`src/rtl/elevator_call_scheduler.sv`:
```
// Elevator call scheduler: captures floor calls and issues SCAN-ordered
// one-hot floor requests with a request strobe and a door dwell.
module elevator_call_scheduler #(
  parameter int STROBE_LEN   = 2,
  parameter int DWELL_CYCLES = 50_000_000
) (
  input  logic       CLK,
  input  logic       reset,
  input  logic [8:1] call_btn,
  input  logic [3:0] cur_floor,
  input  logic       arrived,
  input  logic       emergency_button,
  output logic [8:1] input_floor,
  output logic       in_floor,
  output logic [8:1] pending,
  output logic       busy,
  output logic       dir_up
);

  typedef enum logic [2:0] {
    IDLE,
    SETUP,
    STROBE,
    TRAVEL,
    DWELL,
    HALT
  } state_t;

  localparam logic [7:0]  STB_LOAD = 8'(STROBE_LEN - 1);
  localparam logic [27:0] DWL_LOAD = 28'(DWELL_CYCLES - 1);

  state_t      state, state_n;
  logic [8:1]  btn_meta, btn_sync, btn_prev, rise_q;
  logic [3:0]  target, target_n;
  logic [7:0]  stb_cnt, stb_cnt_n;
  logic [27:0] dwl_cnt, dwl_cnt_n;
  logic [8:1]  input_floor_n, pending_n;
  logic        in_floor_n, dir_up_n, busy_n;
  logic        floor_ok, here_hit, hit_above, hit_below;
  logic [3:0]  lo_above, hi_below;

  function automatic logic [8:1] onehot(input logic [3:0] fl);
    logic [8:1] v;
    v = '0;
    for (int f = 1; f <= 8; f++) v[f] = (fl == 4'(f));
    return v;
  endfunction

  // Edges seen while halted are dropped so held buttons need a re-press.
  always_ff @(posedge CLK) begin
    if (reset) begin
      btn_meta <= '0;
      btn_sync <= '0;
      btn_prev <= '0;
      rise_q   <= '0;
    end else begin
      btn_meta <= call_btn;
      btn_sync <= btn_meta;
      btn_prev <= btn_sync;
      rise_q   <= (state == HALT) ? '0 : (btn_sync & ~btn_prev);
    end
  end

  always_comb begin
    floor_ok  = (cur_floor >= 4'd1) && (cur_floor <= 4'd8);
    here_hit  = 1'b0;
    hit_above = 1'b0;
    hit_below = 1'b0;
    lo_above  = '0;
    hi_below  = '0;
    for (int f = 8; f >= 1; f--) begin
      if (pending[f] && (4'(f) > cur_floor)) begin
        hit_above = 1'b1;
        lo_above  = 4'(f);
      end
    end
    for (int f = 1; f <= 8; f++) begin
      if (pending[f] && (4'(f) < cur_floor)) begin
        hit_below = 1'b1;
        hi_below  = 4'(f);
      end
      if (pending[f] && (4'(f) == cur_floor)) here_hit = 1'b1;
    end
  end

  always_comb begin
    state_n       = state;
    target_n      = target;
    stb_cnt_n     = stb_cnt;
    dwl_cnt_n     = dwl_cnt;
    input_floor_n = input_floor;
    in_floor_n    = in_floor;
    dir_up_n      = dir_up;
    pending_n     = pending | rise_q;
    if (emergency_button) begin
      state_n       = HALT;
      pending_n     = '0;
      input_floor_n = '0;
      in_floor_n    = 1'b0;
      stb_cnt_n     = '0;
      dwl_cnt_n     = '0;
    end else begin
      unique case (state)
        IDLE: begin
          if ((pending != '0) && floor_ok) begin
            state_n = SETUP;
            if (here_hit) begin
              target_n = cur_floor;
            end else if (dir_up) begin
              if (hit_above) begin
                target_n = lo_above;
              end else begin
                target_n = hi_below;
                dir_up_n = 1'b0;
              end
            end else begin
              if (hit_below) begin
                target_n = hi_below;
              end else begin
                target_n = lo_above;
                dir_up_n = 1'b1;
              end
            end
            input_floor_n = onehot(target_n);
          end
        end
        SETUP: begin
          state_n    = STROBE;
          in_floor_n = 1'b1;
          stb_cnt_n  = STB_LOAD;
        end
        STROBE: begin
          if (stb_cnt == '0) begin
            state_n    = TRAVEL;
            in_floor_n = 1'b0;
          end else begin
            stb_cnt_n = stb_cnt - 8'd1;
          end
        end
        TRAVEL: begin
          if ((cur_floor == target) && arrived) begin
            state_n   = DWELL;
            pending_n = (pending | rise_q) & ~input_floor;
            dwl_cnt_n = DWL_LOAD;
          end
        end
        DWELL: begin
          // Door is open: a call for this floor is already being served.
          pending_n = pending | (rise_q & ~input_floor);
          if (dwl_cnt == '0) begin
            state_n       = IDLE;
            input_floor_n = '0;
          end else begin
            dwl_cnt_n = dwl_cnt - 28'd1;
          end
        end
        HALT: begin
          pending_n = pending;
          state_n   = IDLE;
        end
        default: state_n = IDLE;
      endcase
    end
    busy_n = (state_n != IDLE) && (state_n != HALT);
  end

  always_ff @(posedge CLK) begin
    if (reset) begin
      state       <= IDLE;
      target      <= '0;
      stb_cnt     <= '0;
      dwl_cnt     <= '0;
      input_floor <= '0;
      in_floor    <= 1'b0;
      pending     <= '0;
      busy        <= 1'b0;
      dir_up      <= 1'b1;
    end else begin
      state       <= state_n;
      target      <= target_n;
      stb_cnt     <= stb_cnt_n;
      dwl_cnt     <= dwl_cnt_n;
      input_floor <= input_floor_n;
      in_floor    <= in_floor_n;
      pending     <= pending_n;
      busy        <= busy_n;
      dir_up      <= dir_up_n;
    end
  end

endmodule

```
`config.mk`:
```
export PLATFORM = ihp-sg13g2
export DESIGN_NAME = elevator_call_scheduler
export DESIGN_NICKNAME = d
export VERILOG_FILES = /design/src/rtl/elevator_call_scheduler.sv
export SDC_FILE = /design/constraint.sdc
export NUM_CORES = 1
export LEC_CHECK = 0
export ABC_AREA = 1
export BUFFER_PORTS_ARGS = -buffer_cell sg13g2_buf_2
export CAP_MARGIN = 10
export CELL_PAD_IN_SITES_DETAIL_PLACEMENT = 0
export CELL_PAD_IN_SITES_GLOBAL_PLACEMENT = 1
export CORE_ASPECT_RATIO = 2
export CORE_MARGIN = 17
export CORE_UTILIZATION = 45
export CTS_CLUSTER_DIAMETER = 120
export CTS_CLUSTER_SIZE = 4
export DETAILED_ROUTE_END_ITERATION = 7
export PLACE_DENSITY_LB_ADDON = 0.1
export SYNTH_ARGS = -nofsm -noshare
export SYNTH_HDL_FRONTEND = slang
export SYNTH_SLANG_ARGS = --single-unit
```
`constraint.sdc`:
```
create_clock -name CLK -period 4.95 [get_ports CLK]
set_input_delay 0.495 -clock CLK [delete_from_list [all_inputs] [get_ports CLK]]
set_output_delay 0.495 -clock CLK [all_outputs]
set_load 0.02 [all_outputs]
```
# ---- Word-level counts from Yosys, hierarchy flattened
# Index checks and enable logic that the tools add are counted.
dict set report word_totals {
  reg_bits 94
  out_inout_bits 19
}
dict set report classes {
  eq_ne 29
  n_bitwise 9
  n_addsub 2
  muxes 68
  n_reduce_logical 44
  magnitude_cmp 18
}
# op count
set ops {}
lappend ops {{$mux W4} 22}
lappend ops {{$mux W28} 2}
lappend ops {{$pmux W28 S2} 1}
lappend ops {{$mux W8} 4}
lappend ops {{$pmux W8 S2} 2}
lappend ops {{$mux W1} 29}
lappend ops {{$logic_and A1 B1 Y1} 28}
lappend ops {{$logic_not A28 Y1} 1}
lappend ops {{$sub A28 B1 Y28 const B} 1}
lappend ops {{$and A8 B8 Y8} 3}
lappend ops {{$pmux W8 S3} 1}
lappend ops {{$eq A3 B4 Y1 const A} 4}
lappend ops {{$eq A4 B3 Y1 const B} 4}
lappend ops {{$gt A3 B4 Y1 const A} 4}
lappend ops {{$lt A3 B4 Y1 const A} 4}
lappend ops {{$not A8 Y8} 2}
lappend ops {{$or A8 B8 Y8} 2}
lappend ops {{$mux W3} 5}
lappend ops {{$pmux W3 S5} 1}
lappend ops {{$ne A2 B2 Y1 const B} 6}
lappend ops {{$reduce_and A3 Y1} 3}
lappend ops {{$eq A2 B4 Y1 const A} 2}
lappend ops {{$eq A4 B2 Y1 const B} 2}
lappend ops {{$gt A2 B4 Y1 const A} 2}
lappend ops {{27 further kinds} 35}

# ---- Depth between registers and ports, before layout
# Gate-level depths: netlist of the first run.
dict set report logic_depth {
  word_depth 19
  depth_mapped 19
  mapped_depth_nobuf 18
}

# ---- Worst setup path after synthesis of the first run
# OpenSTA, ideal clock, no wires.
dict set report synth_path {
  path_type {input to register}
  startpoint {input cur_floor[1]}
  endpoint {register input_floor[2] in the netlist's numbering}
  path_buffers 1
  required_time_ns 4.829
  t_arrival_ns 1.870
  setup_ns 0.121
  path_slack_ns 2.960
  stages 19
  path_cell_list {buf_1 nand2_1 o21ai_1 inv_1 nand2_1 nand2b_1 nor2_1 nand3_1 nand2b_1 nand2_1 nand2_1 nor2_1 nor2_1 nor2b_1 nand2_1 nor2_1 nand2_1 nand2_1 nor2b_1}
}
dict set report synth_between {
  elab_chain_len 19
}
# item line_no
set synth_rtl {}
lappend synth_rtl {{from (decl)} 10} ;# input logic [3:0] cur_floor,
lappend synth_rtl {{$lt A1 B4 Y1 / $gt A4 B4 Y1 (equally long branches)} {78, 72}}
lappend synth_rtl {{$logic_and A1 B1 Y1 (on tied branches)} {78, 72}}
lappend synth_rtl {{$mux W1, or another cell as far along} 78} ;# if (pending[f] && (4'(f) < cur_floor)) begin
lappend synth_rtl {{$mux W4, or another cell as far along (7 in series)} 78}
lappend synth_rtl {{$mux W4 (on tied branches)} {117, 110}}
lappend synth_rtl {{$mux W4} 109} ;# end else if (dir_up) begin
lappend synth_rtl {{$mux W4} 107} ;# if (here_hit) begin
lappend synth_rtl {{$mux W4} 105} ;# if ((pending != '0) && floor_ok) begin
lappend synth_rtl {{$mux W4} 103} ;# unique case (state)
lappend synth_rtl {{$mux W4} 95} ;# if (emergency_button) begin
lappend synth_rtl {{$eq A4 B2 Y1} 45} ;# for (int f = 1; f <= 8; f++) v[f] = (fl == 4'(f));
lappend synth_rtl {{$mux W8} 105}
lappend synth_rtl {{$pmux W8 S2} 103}
lappend synth_rtl {{to (signal assigned)} 183} ;# input_floor <= input_floor_n;
lappend synth_rtl {{to (decl)} 13} ;# output logic [8:1] input_floor,
# Parallel ways exist; a longest one is shown, timed or not. The select of a mux whose other input is x is not followed.
# A chain may end at the register's enable or synchronous reset.

# ---- Final worst setup path of the first run
dict set report layout_path {
  startpoint {register dwl_cnt[0]}
  endpoint {register dwl_cnt[17]}
}
dict set report layout_between {
  elab_chain_len 3
}
# item line_no
set layout_rtl {}
lappend layout_rtl {{from (decl)} 36} ;# logic [27:0] dwl_cnt, dwl_cnt_n;
lappend layout_rtl {{from (signal assigned)} 182} ;# dwl_cnt <= dwl_cnt_n;
lappend layout_rtl {{$sub A28 B1 Y28 / $logic_not A28 Y1 (equally long branches)} {154, 150}}
lappend layout_rtl {{$mux W28 / $ne A2 B2 Y1 (equally long branches)} -}
lappend layout_rtl {{$pmux W28 S2 / $reduce_and A3 Y1 (equally long branches)} -}
# Parallel ways exist; a longest one is shown, timed or not. The select of a mux whose other input is x is not followed.

==> results of run 1 <==
-- final cells by class --
| cell class | count | area (sq um) | area share (%) |
|---|---|---|---|
| flip-flops and latches | 94 | 4600 | 42.3 |
| multi-input cells | 445 | 3820 | 35.1 |
| clock buffers | 17 | 749 | 6.88 |
| tie cells | 94 | 682 | 6.26 |
| inverters | 95 | 523 | 4.80 |
| repair buffers | 61 | 504 | 4.63 |
| clock inverters | 2 | 10.9 | 0.0999 |
-- sequential cells by signal (all words and copies together), names as in the netlist --
| register | cells |
|---|---|
| btn_meta | 8 |
| dwl_cnt | 28 |
| btn_prev | 8 |
| state | 3 |
| stb_cnt | 8 |
| pending | 8 |
| busy | 1 |
| dir_up | 1 |
| input_floor | 8 |
| btn_sync | 8 |
| in_floor | 1 |
| target | 4 |
| rise_q | 8 |
-- worst min path at each step --
| stage | startpoint | to | slack (ns) | depth (start not counted) |
|---|---|---|---|---|
| after global routing | btn_prev[2] | rise_q[2] | 0.23 | 1 |
| after detailed placement | btn_prev[2] | rise_q[2] | 0.23 | 1 |
| after floorplan | btn_prev[1] | rise_q[1] | 0.22 | 1 |
| after global placement | btn_prev[6] | rise_q[6] | 0.23 | 1 |
| final | btn_prev[2] | rise_q[2] | 0.23 | 1 |
| after CTS | btn_prev[8] | rise_q[8] | 0.23 | 1 |
-- critical path: cells and delay by family (launching register included) --
| family | cells | cell delay [ns] |
|---|---|---|
| DFF | 1 | 0.19 |
| buffers and inverters | 2 | 0.24 |
| and+or+nand+nor | 10 | 1.70 |
| AOI/OAI and AO/OA | 1 | 0.10 |
-- cell usage in the layout, fill, tap and decap left out, drive strengths merged --
cell type and n:
a21o 5, tiehi 94, dfrbpq 94, nor2 62
and2 3, nor3 36, or2 1, o21ai 47
nand2 119, and3 1, nand4 8, a21oi 64
a22oi 3, nor4 5, nand3b 2, buf 78
nand3 35, xnor2 4, nor2b 41, inv 97
nand2b 9
-- kinds of logic after synthesis --
family                 Yosys count  synth area share [%]
AND/OR/NAND/NOR                322                  29.1
AO/OA/AOI/OAI                  119                  12.1
buffers and inverters          118                  7.83
flip-flops                      94                  50.3
XOR/XNOR                         4                 0.635
other                            1                0.0793
-- metrics by stage --
step	std cells	cell area [sq um]	hold WS, ns
global route	808	10900	0.231
detailed placement	789	10100	0.227
floorplan	751	9820	0.222
CTS	808	10900	0.233
finish	808	10900	0.226
global placement	789	10100	0.226
-- metal layers --
metal | wire, microns | vias up | track usage [%]
Metal1 | - | 2398 | -
Metal4 | 855 | 0 | 0.0144
Metal5 | 0 | - | 0
Metal2 | 10900 | 1995 | 24.2
Metal3 | 6100 | 92 | 9.37
-- power by group --
part	internal, W	switching, W
Sequential	0.00107	0.0000146
Clock	0.000484	0.000228
Combinational	0.0000948	0.000183
==> impl.org, run 1 <==
** Outcome
- The flow ran to the end, but the final reports show violations.
- The final reports fail on max-fanout violations.

** Yosys
- The netlist uses 28 different library cells.
- In the post-synthesis netlist, the cell with the most instances is sg13g2_nand2_1.
- By area the synthesized netlist is led by sg13g2_dfrbpq_1 (50%), sg13g2_nand2_1 (9.3%), sg13g2_a21oi_1 (6.3%), sg13g2_inv_1 (5.6%), sg13g2_nor2_1 (4.8%).
- The commonest cells after synthesis are sg13g2_nand2_1 (117), sg13g2_dfrbpq_1 (94), sg13g2_inv_1 (94), sg13g2_a21oi_1 (64), sg13g2_nor2_1 (61).
- In this run the mean area of a mapped cell was between 10 and 15 sq um.
- Cell area after synthesis :: 9150 sq um
- Synthesis Warnings :: 1
- Synthesized instance count :: 658
- After synthesis the netlist holds a flip-flop and latch count of 94.
- Sequential cells were found to cover 50.3% of the synthesized design area.
- Proportion of netlist area held by the largest area contributor :: 50.3%
- Main synth FF type :: sg13g2_dfrbpq_1
- Largest area contributor in the synthesized netlist :: sg13g2_dfrbpq_1

** Global routing
- The first global-routing pass estimated 27800 microns of wire.
- Across every metal layer, demand over resource in global routing totals 8.01%.
- For this run the aggregate overflow at the end of global routing stands at 0.
- The via count of the first global-routing pass came to 4280.
- The number of antenna violations at the first check in global routing is 0.
- Entering global routing, the biggest net connects 17 pins.

** Clock network
- Count of buffers added by post-CTS timing repair for setup :: 0
- Clock tree synthesis selected as its root buffer the cell sg13g2_buf_8.
- TritonCTS sink count :: 94
- The number of gates resized after CTS was 0.
- H-tree level count :: 4
- In this run, CTS created clock tree buffers numbering 17.
- For this design, the CTS-stage hold fixing added 0 buffers.
- Clock tree from TritonCTS :: done
- Clock transition at the registers of the reported paths :: 0.03 ns
- The later pin in the worst-skew pair is clocked with a latency of 0.30 ns.
- No sink is reached through more buffers than the 2 on the longest clock path.

** Critical path
- CP Capture Point :: dwl_cnt[17]
- Delay of the slowest cell on the worst path :: between 0.2 and 0.3 ns
- The worst setup path is of the reg2reg kind.
- Maximum fanout along the worst path :: 7
- Data arrival time of the critical path :: roughly 2.5 ns
- The slowest stage of the critical path belongs to the cell sg13g2_nor3_2.
- Required time of the worst setup path :: 5.11 ns
- The worst setup path is launched from a register.
- Critical Path End Type :: register
- Minimum setup slack among reg-to-reg paths :: 2.60 ns
- Measured in cells, the most critical reg-to-reg path has a length of 13.
- Reg2Reg Launch Point :: dwl_cnt[0]
- Reg2reg end :: dwl_cnt[17]
- Launching instance or port of the critical path :: dwl_cnt[0]
- Worst-path cell chain :: nor2_2 -> nand4_1 -> nor3_2 -> nand4_1 -> nor3_2 -> nand4_1 -> nor3_2 -> nand3_1 -> nand2_1 -> nand2_2 -> inv_4 -> buf_1 -> a21oi_1

** Floorplan
- Top-level port count :: 35
- Core ar. :: 19700 sq um
- Die area :: 31800 sq um
- Overall die width :: 135 microns
- Die H :: 236 microns
- The initialized floorplan defines 52 standard-cell rows.
- For this floorplan the total number of well-tap instances is 0.
- For this configuration, the core starts out at a cell density of 46.4%.

** Route
- In this run, the number of DRC markers left after iteration 0 of detailed routing was 308.
- After detailed routing, the average wire length per cell comes to 22.1 microns.
- Via density per instance :: ~5.6
- Remaining number of nets flagged by the antenna check after routing :: 0
- First-pass iteration count of the detailed router :: 4
- In the routed design, unresolved DRC markers number 0.
- Summed over all layers, the routed wires come to about 18000 microns.
- Routed via count :: 4485

** Placement
- The wire-length estimate of the detail-placed layout is 14300 microns.
- Final weighted congestion in routability-driven placement :: 0.472
- During placement, the flow inserted port buffers numbering 34.
- Worst-case setup slack after placement :: 2.56 ns

** Timing
- Number of hold-slack violations in the final timing report :: 0
- For the final routed database, the setup TNS stands at 0 ns.
- Shortest clock period the worst path allows after layout :: 2.35 ns
- Dividing the final minimum period by the clock period gives about 48%.
- The max-fanout violation count is 1.
- Count of pins over their slew limit :: 0
- For the pin with the worst max-slew slack, the measured transition is 0.379 ns.
- Setup repair after global routing missed its margin :: no
- Measured against its own limit, the worst slew margin works out to ~85%.
- Between clock sinks in the finished design, the worst skew comes to 0.00989 ns.
- Setup violations remaining at the end of the flow were counted as 0.
- Minimum setup slack in the final design :: roughly 2.6 ns
- Maximum clock frequency :: 425 MHz

** Layout
- Compared with the post-synthesis result, the final layout area differs by 19.1%.
- Number of inserted filler cells in the final layout :: around 1100
- Final Core Density :: a little under three fifths
- Final net count :: 824
- Share of layout cells above drive strength 1 :: just over 7%
- The repair_antennas step left the layout with diodes totalling 0.

** Worst hold path
- The min-delay analysis places its worst path in the category reg2reg.

** Power and ir drop
- Worst IR Drop VDD :: between 3 and 4 mV
- Total power density per cell area :: approximately 190 nW/um^2
- Summed over all cells, the static leakage comes to around 600 nW.
- After layout, the design draws a total of between 0.002 and 0.0025 W.

** Flow run
- Max-cap violation count :: 0
No activity file was read; power rests on OpenSTA's default activity.
==> inputs of run 2 (changes only) <==
--- a/config.mk
+++ b/config.mk
@@ -12,7 +12,7 @@
 export CELL_PAD_IN_SITES_GLOBAL_PLACEMENT = 1
 export CORE_ASPECT_RATIO = 2
 export CORE_MARGIN = 17
-export CORE_UTILIZATION = 45
+export CORE_UTILIZATION = 43
 export CTS_CLUSTER_DIAMETER = 120
 export CTS_CLUSTER_SIZE = 4
 export DETAILED_ROUTE_END_ITERATION = 7
==> constraint.sdc (replaced) <==
create_clock -name CLK -period 1.9 [get_ports CLK]
set_input_delay 0.19 -clock CLK [delete_from_list [all_inputs] [get_ports CLK]]
set_output_delay 0.19 -clock CLK [all_outputs]
set_load 0.02 [all_outputs]
==> impl.org, run 2 (synthesized netlist as in run 1, its figures left out) <==
** Global routing
- The peak-usage layer in the global routing report is Metal2 (unchanged).
- The wire length of the first global-routing pass is 29600 microns (was 27800 microns).
- Overall track demand over capacity in global routing :: 8.10% (was 8.01%)
- The pin count of the biggest net entering global routing came to 17 (unchanged).
- GR Layer Usage Metal4 :: 0.975% (was 0.0144%)
- Metal2 demand-to-capacity share in global routing :: 24.6% (was 24.2%)
- The via count of the first global-routing pass was 4498 (was 4280).
- Total congestion overflow :: 0 (unchanged)
- The Metal3 usage in global routing was 9.08% (was 9.37%).
- The number of antenna violations at the first check in global routing came to 0 (unchanged).

** Floorplan
- Overall die width :: 137 microns (was 135 microns)
- Top-level port count :: 35 (unchanged)
- Die H :: 240 microns (was 236 microns)
- The number of core rows is 54 (was 52).
- Core ar. :: 21000 sq um (was 19700 sq um)
- Number of well taps :: 0 (unchanged)
- The die area was 33000 sq um (was 31800 sq um).
- Effective utilization at floorplan :: 43.6% (was 46.4%)

** Timing
- Slew at the pin closest to its max-slew limit :: 0.377 ns (was 0.379 ns)
- The highest clock rate was 528 MHz (was 425 MHz).
- Setup repair after global routing missed its margin :: yes (was no)
- Number of hold-slack violations in the final timing report :: 0 (unchanged)
- Shortest clock period the worst path allows after layout :: 1.89 ns (was 2.35 ns)
- The tightest hold margin came to 0.0455 ns (was 0.226 ns).
- Largest clock skew in the final design :: 0.00562 ns (was 0.00989 ns)
- Post-route fraction of the period consumed by the critical path :: 99.6% (was 47.5%)
- Count of pins over their slew limit :: 0 (unchanged)
- The total negative slack for setup checks was 0 ns (unchanged).
- Minimum setup slack in the final design :: 0.00731 ns (was 2.60 ns)
- Rel. slew slack :: 85.0% (was 84.9%)
- The final-report setup violation count is 0 (unchanged).
- The max-fanout violation count is 1 (unchanged).

** Critical path
- Delay of the slowest cell on the worst path :: 0.18 ns (was 0.25 ns)
- Launching instance or port of the critical path :: dwl_cnt[1] (was dwl_cnt[0])
- Maximum fanout along the worst path :: 4 (was 7)
- The data arrival at the endpoint of the critical path came to 2.06 ns (was 2.51 ns).
- Critical Path End Type :: register (unchanged)
- The startpoint-to-endpoint class of the critical path is reg2reg (unchanged).
- Worst-path cell chain :: nor2_2 -> nand4_1 -> buf_2 -> nor3_2 -> nand4_1 -> nor3_2 -> nand4_1 -> nor3_2 -> nand3_1 -> nand2_2 -> nand2_2 -> buf_2 -> nand2_1 -> nor2b_1 (was nor2_2 -> nand4_1 -> nor3_2 -> nand4_1 -> nor3_2 -> nand4_1 -> nor3_2 -> nand3_1 -> nand2_1 -> nand2_2 -> inv_4 -> buf_1 -> a21oi_1)
- The data required time at the worst endpoint came to 2.07 ns (was 5.11 ns).
- The reg-to-reg critical path startpoint was dwl_cnt[1] (was dwl_cnt[0]).
- The cell with the biggest individual delay on the critical path was sg13g2_dfrbpq_1 (was sg13g2_nor3_2).
- The combined buffer and inverter count along the critical path is 2 (unchanged).
- The critical path launch point type is a register (unchanged).
- Dominant delay contributor by cell family on the critical path :: simple AND/OR/NAND/NOR gates (unchanged)

** Clock network
- Clock Latency Late Sink :: 0.29 ns (was 0.30 ns)
- The count of clock tree sinks was 94 (unchanged).
- The CTS tree is done (unchanged).
- Number of buffers created by CTS :: 17 (unchanged)
- Clock Path Buffers :: 2 (unchanged)
- The root buffer selected by CTS is sg13g2_buf_8 (unchanged).
- Clock transition at the registers of the reported paths :: 0.03 ns (about the same)
- H-tree level count :: 4 (unchanged)
- Hold buffer count at CTS :: 0 (unchanged)

** Layout
- Diodes inserted :: 0 (unchanged)
- Largest register FFs :: 28 (unchanged)
- Final net count :: 863 (was 824)
- The most common cell after layout, fill and taps aside was sg13g2_nand2_1 (unchanged).
- Register name with the most flops :: dwl_cnt (unchanged)
- The post-route cell area is 11300 sq um (was 10900 sq um).
- Share of layout cells above drive strength 1 :: 10.5% (was 7.18%)
- Leading cell types in the layout, fill and taps excluded :: sg13g2_nand2_1 (108), sg13g2_inv_1 (96), sg13g2_tiehi (94) (was sg13g2_nand2_1 (117), sg13g2_inv_1 (96), sg13g2_dfrbpq_1 (94), sg13g2_tiehi (94), sg13g2_a21oi_1 (64))
- Syn-to-layout area delta :: 24.0% (was 19.1%)

** Route
- The post-route Metal2 wirelength was 11500 microns (was 10900 microns).
- Post-detailed-routing wire length :: 18900 microns (was 17800 microns)
- The wire length per cell after detailed routing came to 22.4 microns (was 22.1 microns).
- WL Metal3 :: 5990 microns (was 6100 microns)
- The total number of vias is 4690 (was 4485).
- The total iterations of the first detailed-routing run was 4 (unchanged).
- The number of vias per cell after detailed routing is 5.54 (was 5.55).
- Routed Metal4 length :: 1410 microns (was 855 microns)
- DRC violation total after the first TritonRoute iteration :: 319 (was 308)
- Drc violations :: 0 (unchanged)
- Remaining number of nets flagged by the antenna check after routing :: 0 (unchanged)

** Placement
- HPWL reported at the end of detailed placement :: 15300 microns (was 14300 microns)
- The post-place instance area was 10400 sq um (was 10100 sq um).
- Worst-case setup slack after placement :: -0.0327 ns (was 2.56 ns)
- The weighted congestion at the end of routability-driven global placement was 0.503 (was 0.472).
- The number of buffer cells added on primary ports was 34 (unchanged).

** Flow run
- Max-cap violation count :: 0 (unchanged)

** Worst hold path
- Hold path start :: call_btn[8] (was btn_prev[2])
- Type of the most critical hold path :: in2reg (was reg2reg)

** Power and ir drop
- The maximum VDD drop is 5.81 mV (was 3.21 mV).
- The cell area power density is 494 nW/um^2 (was 191 nW/um^2).
- Leakage power :: 650 nW (was 598 nW)

** Outcome
- Result of the run: complete, but fails checks (unchanged).
- Violations in the final reports :: max-fanout violations (unchanged)
[run 2: cell type report]
type / count / area, sq um
Fill cell: 1234 / 9620
Sequential cell: 94 / 4610
Multi-Input combinational cell: 445 / 3900
Timing Repair Buffer: 100 / 878
Clock buffer: 17 / 749
Tie cell: 94 / 682
Inverter: 95 / 523
Clock inverter: 2 / 10.9
[run 2: where the power goes]
part	internal, W	switching, W	total (W)
Combinational	0.000370	0.000546	0.000916
Sequential	0.00280	0.0000360	0.00283
Clock	0.00126	0.000589	0.00185
Total	0.00443	0.00117	0.00560
[run 2: final timing paths]
check | slack, ns | cells after the start | to
worst max-delay path | 0.007 | 14 | dwl_cnt[24]
worst min-delay path | 0.05 | 2 | btn_meta[8]
worst max register to register | 0.007 | 14 | dwl_cnt[24]
worst min register to register | 0.23 | 1 | rise_q[1]
[run 2: timing repair]
action | 4_1_cts | 5_1_grt
endpoints found under the setup margin | 0 | 38
resized for setup | 0 | 28
setup buffers | 0 | 7
[run 2: worst reg2reg max path: cells and delay by family (launching register included)]
kind | cells | stage delay, ns
simple gates | 12 | 1.36
buf+inv | 2 | 0.23
flops | 1 | 0.18
[run 2: routing by layer]
| metal | share of wire [%] | up-vias |
|---|---|---|
| Metal5 | 0.074 | - |
| Metal3 | 32 | 163 |
| Metal4 | 7.5 | 2 |
| Metal1 | - | 2481 |
| Metal2 | 61 | 2044 |
[run 2: metrics by stage]
step	utilization (%)	total power [W]	std cells
2_1_floorplan	-	0.00340	751
6_report	54.1	0.00560	847
5_1_grt	54.1	0.00582	847
4_1_cts	53.3	0.00556	840
3_5_place_dp	49.6	0.00369	821
3_3_place_gp	49.6	0.00368	821
